This run uses the ASAP7 PDK with modified .lib files. The gates' delay, capacitance and power values were changed, so the results differ from those of the original ASAP7. The other PDK files (.lef, .gds, wire RC) are unchanged.

`src/rtl/count_checker_sat_counter.sv`:
```
// -----------------------------------------------------------------------------
// sat_counter
//   Up-counter that sticks at all-ones instead of rolling over. A synchronous
//   clear takes priority over an increment in the same cycle.
//
// Ports
//   clk      : clock, rising edge
//   reset_n  : asynchronous active-low reset (count -> 0)
//   inc      : add one this cycle unless already saturated
//   clr      : synchronous clear to 0
//   count    : current count
// -----------------------------------------------------------------------------
module sat_counter #(
  parameter int WIDTH = 8
) (
  input  logic             clk,
  input  logic             reset_n,
  input  logic             inc,
  input  logic             clr,
  output logic [WIDTH-1:0] count
);

  logic [WIDTH-1:0] r_count;
  logic             w_at_max;

  assign w_at_max = (r_count == {WIDTH{1'b1}});

  // NOTE: sequential state is updated with non-blocking assignments so every
  // register samples the pre-edge values regardless of block ordering.
  always_ff @(posedge clk or negedge reset_n) begin
    if (!reset_n) begin
      r_count <= '0;
    end else if (clr) begin
      r_count <= '0;
    end else if (inc && !w_at_max) begin
      r_count <= r_count + 1'b1;
    end
  end

  assign count = r_count;

endmodule : sat_counter

```
`config.mk`:
```
export PLATFORM = asap7
export DESIGN_NAME = sat_counter
export DESIGN_NICKNAME = d
export VERILOG_FILES = /design/src/rtl/count_checker_sat_counter.sv
export SDC_FILE = /design/constraint.sdc
export NUM_CORES = 1
export LEC_CHECK = 0
export ABC_AREA = 1
export ABC_CLOCK_PERIOD_IN_PS = 240
export BUFFER_PORTS_ARGS = -buffer_cell BUFx2_ASAP7_75t_R
export CORE_UTILIZATION = 54
export CORNER = WC
export CTS_CLUSTER_SIZE = 25
export DETAILED_ROUTE_END_ITERATION = 10
export PLACE_DENSITY = 0.76
export SKIP_LAST_GASP = 1
export SYNTH_ARGS = -nofsm -noshare
export SYNTH_HDL_FRONTEND = slang
export SYNTH_SLANG_ARGS = --single-unit
export WC_NLDM_LIB_FILES = /design/modified/asap7sc7p5t_AO_RVT_SS_nldm_211120.lib /design/modified/asap7sc7p5t_INVBUF_RVT_SS_nldm_220122.lib /design/modified/asap7sc7p5t_OA_RVT_SS_nldm_211120.lib /design/modified/asap7sc7p5t_SIMPLE_RVT_SS_nldm_211120.lib /design/modified/asap7sc7p5t_SEQ_RVT_SS_nldm_220123.lib
```
`constraint.sdc`:
```
# times in ps, capacitances in fF
create_clock -name clk -period 240 [get_ports clk]
set_clock_uncertainty 20 [all_clocks]
set_input_delay 36 -clock clk [delete_from_list [all_inputs] [get_ports clk]]
set_output_delay 36 -clock clk [all_outputs]
set_load 2 [all_outputs]
```
`asap7_excerpts/config.mk`:
```
# Excerpt of asap7/config.mk
# A value set with ?= is a default, which the design's own settings replace.
export DONT_USE_CELLS          = *x1p*_ASAP7* *xp*_ASAP7*
export DONT_USE_CELLS          += SDF* ICG*
export IO_PLACER_H             ?= M4
export IO_PLACER_V             ?= M5
export PLACE_DENSITY ?= 0.60
export MIN_ROUTING_LAYER       ?= M2
export MIN_CLK_ROUTING_LAYER   ?= M4
export MAX_ROUTING_LAYER       ?= M7
```
`asap7_excerpts/tech.lef`:
```
# Excerpt of asap7/lef/asap7_tech_1x_201209.lef
LAYER M1
  TYPE ROUTING ;
  DIRECTION VERTICAL ;
  PITCH 0.036 ;
  WIDTH 0.018 ;
END M1
LAYER M2
  TYPE ROUTING ;
  DIRECTION HORIZONTAL ;
  WIDTH 0.018 ;
  PITCH 0.045 0.036 ;
END M2
LAYER M3
  TYPE ROUTING ;
  DIRECTION VERTICAL ;
  PITCH 0.036 ;
  WIDTH 0.018 ;
END M3
LAYER M4
  TYPE ROUTING ;
  DIRECTION HORIZONTAL ;
  PITCH 0.048 ;
  WIDTH 0.024 ;
END M4
LAYER M5
  TYPE ROUTING ;
  DIRECTION VERTICAL ;
  PITCH 0.048 ;
  WIDTH 0.024 ;
END M5
LAYER M6
  TYPE ROUTING ;
  DIRECTION HORIZONTAL ;
  PITCH 0.064 ;
  WIDTH 0.032 ;
END M6
LAYER M7
  TYPE ROUTING ;
  DIRECTION VERTICAL ;
  PITCH 0.064 ;
  WIDTH 0.032 ;
  TYPE ROUTING ;
  DIRECTION VERTICAL ;
END M7
# Excerpt of asap7/lef/asap7sc7p5t_28_R_1x_220121a.lef
SITE asap7sc7p5t
  CLASS CORE ;
  SIZE 0.054 BY 0.270 ;
END asap7sc7p5t
```
`asap7_excerpts/setRC.tcl`:
```
# Excerpt of asap7/setRC.tcl
# kohm/um and fF/um, for estimates until the routed wires are extracted.
set_layer_rc -layer M2 -resistance 4.62311E-02 -capacitance 1.84542E-01
set_layer_rc -layer M3 -resistance 3.63251E-02 -capacitance 1.53955E-01
set_layer_rc -layer M4 -resistance 2.03083E-02 -capacitance 1.89434E-01
set_layer_rc -layer M5 -resistance 1.93005E-02 -capacitance 1.71593E-01
set_layer_rc -layer M6 -resistance 1.18619E-02 -capacitance 1.76146E-01
set_layer_rc -layer M7 -resistance 1.25311E-02 -capacitance 1.47030E-01
set_wire_rc -signal -resistance 3.23151E-02 -capacitance 1.73323E-01
set_wire_rc -clock -resistance 5.13971E-02 -capacitance 1.44549E-01
```
`asap7_excerpts/modified/cells.lib`:
```
/* modified .lib: these are not the original PDK's values */
/* An excerpt, not the whole library; the values are the modified ones that the flow read. Cells:
   for some kinds of gate, the type with the most total area after synthesis. It also covers part of
   the worst setup path after layout. Some of that path's arcs have their delay table, with only the
   index points near the path's slews and loads. The other tables are samples, cut to their first
   index points. Units and nominal conditions, the same in each file, are given once. Other cells,
   attributes and tables are omitted. */
/* /design/modified/asap7sc7p5t_AO_RVT_SS_nldm_211120.lib (modified) */
library (asap7sc7p5t_AO_RVT_SS_nldm_211120) {
  delay_model : table_lookup;
  capacitive_load_unit (1,ff);
  leakage_power_unit : "1pW";
  time_unit : "1ps";
  voltage_unit : "1V";
  input_threshold_pct_fall : 50;
  input_threshold_pct_rise : 50;
  nom_voltage : 0.63;
  output_threshold_pct_fall : 50;
  output_threshold_pct_rise : 50;
  slew_lower_threshold_pct_fall : 10;
  slew_lower_threshold_pct_rise : 10;
  slew_upper_threshold_pct_fall : 90;
  slew_upper_threshold_pct_rise : 90;
  lu_table_template (delay_template_7x7_x1) {
    variable_1 : input_net_transition;
    variable_2 : total_output_net_capacitance;
  }
  power_lut_template (power_template_7x7_x1) {
    variable_1 : input_transition_time;
    variable_2 : total_output_net_capacitance;
  }
  cell (AOI21x1_ASAP7_75t_R) {
    area : 0.11664;
    leakage_power () {
      value : 2007.73;
    }
    pin (Y) {
      direction : output;
      function : "(!A1 * !B) + (!A2 * !B)";
      timing () {
        related_pin : "A1";
        timing_sense : negative_unate;
        timing_type : combinational;
        cell_rise (delay_template_7x7_x1) {
          index_1 ("5, 10");
          index_2 ("0.36, 0.72");
          values ( \
            "6.86536, 8.26654", \
            "7.54304, 8.95441" \
          );
        }
      }
      internal_power () {
        related_pin : "B";
        when : "(!A1 * !A2)";
        rise_power (power_template_7x7_x1) {
          index_1 ("5, 10, 20");
          index_2 ("0.36, 0.72");
          values ( \
            "0.389265, 0.394031", \
            "0.382556, 0.385084", \
            "0.374814, 0.377303" \
          );
        }
      }
    }
    pin (A1) {
      direction : input;
      capacitance : 0.833855;
    }
    pin (A2) {
      direction : input;
      capacitance : 0.717135;
    }
    pin (B) {
      direction : input;
      capacitance : 0.863743;
    }
  }
}
/* /design/modified/asap7sc7p5t_INVBUF_RVT_SS_nldm_220122.lib (modified) */
library (asap7sc7p5t_INVBUF_RVT_SS_nldm_211120) {
  lu_table_template (delay_template_7x7_x1) {
    variable_1 : input_net_transition;
    variable_2 : total_output_net_capacitance;
  }
  cell (BUFx2_ASAP7_75t_R) {
    area : 0.0729;
    leakage_power () {
      value : 2640.26;
    }
    pin (Y) {
      direction : output;
      function : "A";
      timing () {
        related_pin : "A";
        timing_sense : positive_unate;
        timing_type : combinational;
        cell_rise (delay_template_7x7_x1) {
          index_1 ("10, 20, 40, 80");
          index_2 ("1.44, 2.88");
          values ( \
            "20.5173, 24.668", \
            "23.3197, 27.4329", \
            "28.6276, 32.7568", \
            "36.5769, 40.8225" \
          );
        }
      }
    }
    pin (A) {
      direction : input;
      capacitance : 0.46598;
    }
  }
  cell (INVx1_ASAP7_75t_R) {
    area : 0.04374;
    leakage_power () {
      value : 990.021;
    }
    pin (Y) {
      direction : output;
      function : "!A";
      timing () {
        related_pin : "A";
        timing_sense : negative_unate;
        timing_type : combinational;
        cell_rise (delay_template_7x7_x1) {
          index_1 ("10, 20, 40, 80");
          index_2 ("1.44, 2.88, 5.76");
          values ( \
            "9.69081, 15.1577, 26.0194", \
            "11.817, 17.2962, 28.145", \
            "15.8275, 21.7744, 32.6546", \
            "21.2409, 29.4552, 41.6177" \
          );
        }
      }
    }
    pin (A) {
      direction : input;
      capacitance : 0.503526;
    }
  }
}
/* /design/modified/asap7sc7p5t_SIMPLE_RVT_SS_nldm_211120.lib (modified) */
library (asap7sc7p5t_SIMPLE_RVT_SS_nldm_211120) {
  lu_table_template (delay_template_7x7_x1) {
    variable_1 : input_net_transition;
    variable_2 : total_output_net_capacitance;
  }
  power_lut_template (power_template_7x7_x1) {
    variable_1 : input_transition_time;
    variable_2 : total_output_net_capacitance;
  }
  cell (AND2x2_ASAP7_75t_R) {
    area : 0.08748;
    leakage_power () {
      value : 3161.84;
    }
    pin (Y) {
      direction : output;
      function : "(A * B)";
      timing () {
        related_pin : "A";
        timing_sense : positive_unate;
        timing_type : combinational;
        cell_rise (delay_template_7x7_x1) {
          index_1 ("5, 10, 20");
          index_2 ("1.44, 2.88, 5.76");
          values ( \
            "17.2823, 20.7476, 26.851", \
            "18.1532, 21.6168, 27.7244", \
            "19.7531, 23.2059, 29.3117" \
          );
        }
      }
    }
    pin (A) {
      direction : input;
      capacitance : 0.322197;
    }
    pin (B) {
      direction : input;
      capacitance : 0.353079;
    }
  }
  cell (NAND2x1_ASAP7_75t_R) {
    area : 0.08748;
    leakage_power () {
      value : 2090.79;
    }
    pin (Y) {
      direction : output;
      function : "(!A) + (!B)";
      timing () {
        related_pin : "A";
        timing_sense : negative_unate;
        timing_type : combinational;
        cell_rise (delay_template_7x7_x1) {
          index_1 ("5, 10, 20");
          index_2 ("0.72, 1.44, 2.88");
          values ( \
            "9.96349, 13.1228, 19.3082", \
            "11.0579, 14.2443, 20.4554", \
            "13.4127, 16.5797, 22.7911" \
          );
        }
      }
    }
    pin (A) {
      direction : input;
      capacitance : 0.897152;
    }
    pin (B) {
      direction : input;
      capacitance : 0.896711;
    }
  }
  cell (NOR2x1_ASAP7_75t_R) {
    area : 0.08748;
    leakage_power () {
      value : 1474.26;
    }
    pin (Y) {
      direction : output;
      function : "(!A * !B)";
      timing () {
        related_pin : "A";
        timing_sense : negative_unate;
        timing_type : combinational;
        cell_rise (delay_template_7x7_x1) {
          index_1 ("5, 10");
          index_2 ("0.72, 1.44, 2.88");
          values ( \
            "8.08793, 10.785, 16.1202", \
            "9.03454, 11.7516, 17.1088" \
          );
        }
      }
      internal_power () {
        related_pin : "B";
        rise_power (power_template_7x7_x1) {
          index_1 ("5, 10");
          index_2 ("0.72, 1.44, 2.88");
          values ( \
            "0.19876, 0.201653, 0.203241", \
            "0.193431, 0.196901, 0.199803" \
          );
        }
      }
    }
    pin (A) {
      direction : input;
      capacitance : 0.648741;
    }
    pin (B) {
      direction : input;
      capacitance : 0.659401;
    }
  }
  cell (OR3x1_ASAP7_75t_R) {
    area : 0.08748;
    leakage_power () {
      value : 1382;
    }
    pin (Y) {
      direction : output;
      function : "(A) + (B) + (C)";
      timing () {
        related_pin : "A";
        timing_sense : positive_unate;
        timing_type : combinational;
        cell_rise (delay_template_7x7_x1) {
          index_1 ("5, 10");
          index_2 ("0.72, 1.44, 2.88");
          values ( \
            "12.513, 15.683, 21.7574", \
            "13.6474, 16.833, 22.936" \
          );
        }
      }
    }
    pin (A) {
      direction : input;
      capacitance : 0.477786;
    }
    pin (B) {
      direction : input;
      capacitance : 0.444486;
    }
    pin (C) {
      direction : input;
      capacitance : 0.444939;
    }
  }
  cell (TIEHIx1_ASAP7_75t_R) {
    area : 0.04374;
    leakage_power () {
      value : 2.06519;
    }
    pin (H) {
      direction : output;
      function : "1";
    }
  }
}
/* /design/modified/asap7sc7p5t_SEQ_RVT_SS_nldm_220123.lib (modified) */
library (asap7sc7p5t_SEQ_RVT_SS_nldm_220123) {
  lu_table_template (delay_template_7x7) {
    variable_1 : input_net_transition;
    variable_2 : total_output_net_capacitance;
  }
  power_lut_template (passive_power_template_7x1) {
    variable_1 : input_transition_time;
  }
  cell (DFFASRHQNx1_ASAP7_75t_R) {
    area : 0.37908;
    leakage_power () {
      value : 5926.5;
    }
    pin (QN) {
      direction : output;
      function : "IQN";
      timing () {
        related_pin : "CLK";
        timing_sense : non_unate;
        timing_type : rising_edge;
        cell_fall (delay_template_7x7) {
          index_1 ("5, 10, 20");
          index_2 ("0.72, 1.44, 2.88");
          values ( \
            "45.7968, 51.1281, 59.2196", \
            "46.8411, 52.1844, 60.2775", \
            "48.951, 54.2809, 62.3768" \
          );
        }
      }
    }
    pin (CLK) {
      direction : input;
      capacitance : 0.420963;
      internal_power () {
        when : "(!D * !RESETN * !SETN * !QN)";
        rise_power (passive_power_template_7x1) {
          index_1 ("5, 10, 20");
          values ( \
            "0.405432, 0.402429, 0.397673" \
          );
        }
      }
    }
    pin (D) {
      direction : input;
      capacitance : 0.511977;
    }
    pin (RESETN) {
      direction : input;
      capacitance : 0.682904;
    }
    pin (SETN) {
      direction : input;
      capacitance : 0.995618;
    }
    ff (IQN,IQNN) {
      clear : "!SETN";
      clocked_on : "CLK";
      next_state : "!D";
      preset : "!RESETN";
    }
  }
}
```
The following results are with the modified .lib, not the original.
Cells and area after synthesis, for the excerpt's cell types
{ "synth_cells_by_type": {"columns": ["cell", "count", "area_um2"], "rows": [
  ["DFFASRHQNx1", 8, 3.033],
  ["AOI21x1", 11, 1.283],
  ["NOR2x1", 9, 0.787],
  ["INVx1", 12, 0.525],
  ["AND2x2", 3, 0.262],
  ["NAND2x1", 2, 0.175],
  ["OR3x1", 1, 0.087],
  ["BUFx2", 1, 0.073],
  ["TIEHIx1", 1, 0.044],
  ["types not in the excerpt (9)", 18, 2.668],
  ["total", 66, 8.938]
]} }

Slew, load and delay along the final worst setup path
With extracted wires. A load is pins plus wire; the timer also models wire resistance, so a delay can differ from the table's value at that load.
{ "layout_path_start": {"kind": "register -> output", "launch_clock_arrival_ps": 41.8} }
{ "layout_path_arcs": {"columns": ["cell", "arc", "edge_in_out", "input_wire_delay_ps", "input_transition_ps", "fanout", "load_cap_fF", "arc_delay_ps"], "rows": [
  ["DFFASRHQNx1", "CLK -> QN", "rise -> fall", 0.0, 19.1, 2, 2.18, 58.1],
  ["INVx1", "A -> Y", "fall -> rise", 0.2, 30.6, 4, 2.86, 19.5],
  ["BUFx2", "A -> Y", "rise -> rise", 0.1, 28.4, 1, 2.14, 27.5]
]} }
{ "layout_capture": {"t_arrival_ps": 147.5, "t_required_ps": 184.0, "setup_slack_ps": 36.5} }

The following results are with the modified .lib, not the original.
==> impl_metrics.toml <==
[cts]
cts-htree-levels = 1
cts_buffer_depth = 2
tritoncts = "done"
clkSinkCount = 8
cts_root_buf = "BUFx2"
clk-insertion-delay-late_ps = 42
post-cts-setup-buffer-count = 0
cts_hold_repair.buffers = 3
worst_setup_hold_path_clk_slew_ps = 19
post_cts_resized = 0
cts-buffers-inserted = 3

[floorplan]
starting_density_of_the_core = 0.5917
core_region_area_sq_um = 15.10
num_rows = 14
die_w_um = 6.068
design.portCount = 12
die_height_um = 6.068
die_area_sq_um = 36.82

[sta]
finalWorstPathRequiredPeriod_ps = 203.5
finalHoldViolCount = 0
final-max-slew-violation-count = 0
fin_setup_tns_ps = 0
timing.final.ws_setup_ps = 36.51
grt_setup_unrepaired = "no"
finalSetupViolCount = 0
timing.slew.headroom = 0.7615
timing_worst_slew_pin_value_ps = 76.33
hold_slack_ps = 13.21
final.period_utilization = 0.8479
maxClockFrequency_mhz = 4914

[power_and_ir_drop]
power.share.clock = 0.297
combinationalPowerShare = 0.246
max-vdd-ir-drop_mv = 2.592
switching_portion_of_total_power = 0.2331
leakage_power_nw = 132.0
p_switching_mw = 0.02395
total_power_mw = 0.1027
sequentialPowerShare = 0.457
cell_internal_pwr_mw = 0.07866
powerDensity_nw_per_um2 = 9152

[logic_synthesis]
cells_after_synth = 66
post_synth_most_frequent_cells = "INVx1 (12), AOI21x1 (11), NOR2x1 (9), DFFASRHQNx1 (8)"
avgSynthCellArea_sq_um = 0.1354
ys_warn_count = 1
synth_cell_type_count = 18
synth.ff_latch_count = 8
synth-seq-area-share = 0.3393
synth_area_sq_um = 8.938
synthTopCellsByArea = "DFFASRHQNx1 (34%), AOI21x1 (14%), NOR2x1 (8.8%)"
yosys.cell_count.top_type = "INVx1"
ys_async_sr_fraction = 1.000
ys_dominant_reg_cell = "DFFASRHQNx1"
synthDominantCellAreaShare = 0.3393
synthDominantAreaCellType = "DFFASRHQNx1"

[routing]
via_per_inst = 4.855
wirelength_um = 142
detailedRoute.firstIterationViolations = 1
wire_per_inst_um = 1.214
ant_nets = 0
firstDrtPassIters = 3
route.vias.total = 568
drt_drc_violations_left = 0

[hold_path]
hold_path.class = "in -> reg"

[final_layout]
area_growth_syn_to_layout_pct = 25.61
regArea_sq_um = 3.033
nNetsFinal = 95
diodes = 0
final_layout_size_suffix_gt1_frac = 0.3483
multi_input_area_sq_um = 5.074
largest_reg_flops = 8
n_fill_cell = 84

[worst_setup_path]
worstPathBufferInverterCount = 2
cp_max_fo = 4
crit_required_ps = 184
critical-path-slowest-cell = "DFFASRHQNx1"
timing.critical_path.to_type = "primary output"
crit_chain = "INVx1 -> BUFx2"
stage_delay_of_the_slowest_cell_on_the_critical_path_ps = 58
critical_path_arrival_ps = 147
cpLargestDelayFamily = "flip-flops"
critical_path_class = "reg -> out"
critPathLaunchType = "register"

[global_route]
grt_pass1_wl_um = 253
grt_start_max_net_pins = 14
grt_util_all_layers = 0.05804
grt_pass1_vias = 609
grt_remaining_overflow = 0

[placed_design]
io_buffer_count = 11
hpwl_um = 118.6
post-place-ws_ps = 42.58
gp_routability_congestion = 0.4844

[outcome]
status = "complete, no violations"

[flow_run]
timing.max_cap.violations = 0
per-layer routing:
| layer | track usage | wire length (um) | up-vias |
|---|---|---|---|
| M7 | 0 | 0 | - |
| M6 | 0 | 0 | 0 |
| M2 | 0.1053 | 50 | 294 |
| M5 | 0.03926 | 9 | 0 |
| M1 | - | - | 243 |
| M3 | 0.1188 | 74 | 19 |
| M4 | 0.02148 | 8 | 12 |
area by class of cell:
class,count,share of cell area
multi-input cells,41,0.4519
flip-flops and latches,8,0.2701
repair buffers,14,0.09091
well taps,28,0.07273
inverters,15,0.06364
tie cells,8,0.03117
clock buffers,3,0.01948
stage by stage:
stage,instance area [sq um],cells,util
4_1_cts,11.23,117,0.7432
3_3_place_gp,10.79,111,0.7143
3_5_place_dp,10.79,111,0.7143
6_report,11.23,117,0.7432
5_1_grt,11.23,117,0.7432
2_1_floorplan,9.244,73,-
path summary, 6_finish.rpt:
path	startpoint	depth (start not counted)	slack, ps	end
max in group asynchronous	reset_n	3	173	count[6]$_DFFE_PN0P_
worst min register to register	count[7]$_DFFE_PN0P_	3	34	count[7]$_DFFE_PN0P_
worst max-delay path	count[0]$_DFFE_PN0P_	2	37	count[0]
min in group asynchronous	reset_n	3	16	count[2]$_DFFE_PN0P_
worst max register to register	count[1]$_DFFE_PN0P_	6	40	count[0]$_DFFE_PN0P_
worst min-delay path	clr	2	13	count[3]$_DFFE_PN0P_
power groups by stage:
stage,registers (mW),clock network [mW],logic [mW]
detailed placement,0.0477,0,0.0242
finish,0.0469,0.0305,0.0253
floorplan,0.0474,0,0.0174
CTS,0.0469,0.0307,0.0254
global placement,0.0476,0,0.0242
global route,0.0471,0.0318,0.0265
cells in the final DEF (no fill, tap or decap):
cell type	n
OR3x1	1
NOR3x2	1
NOR2x1	9
INVx1	12
TIEHIx1	8
AND2x4	1
NOR2x2	4
AOI21x1	11
BUFx2	17
INVx2	2
AND3x1	2
AND2x2	3
NAND2x1	2
DFFASRHQNx1	8
AOI211x1	1
AO31x2	2
NOR3x1	4
INVx3	1
cells by family (layout without fill, tap and decap cells):
family | after synthesis | count (layout) | synth area share
DFF | 8 | 8 | 0.3393
buffers and inverters | 16 | 32 | 0.08809
other | 1 | 8 | 0.004894
AOI/OAI and AO/OA | 14 | 14 | 0.2153
and+or+nand+nor | 27 | 27 | 0.3524
No activity file was read; power rests on OpenSTA's default activity.
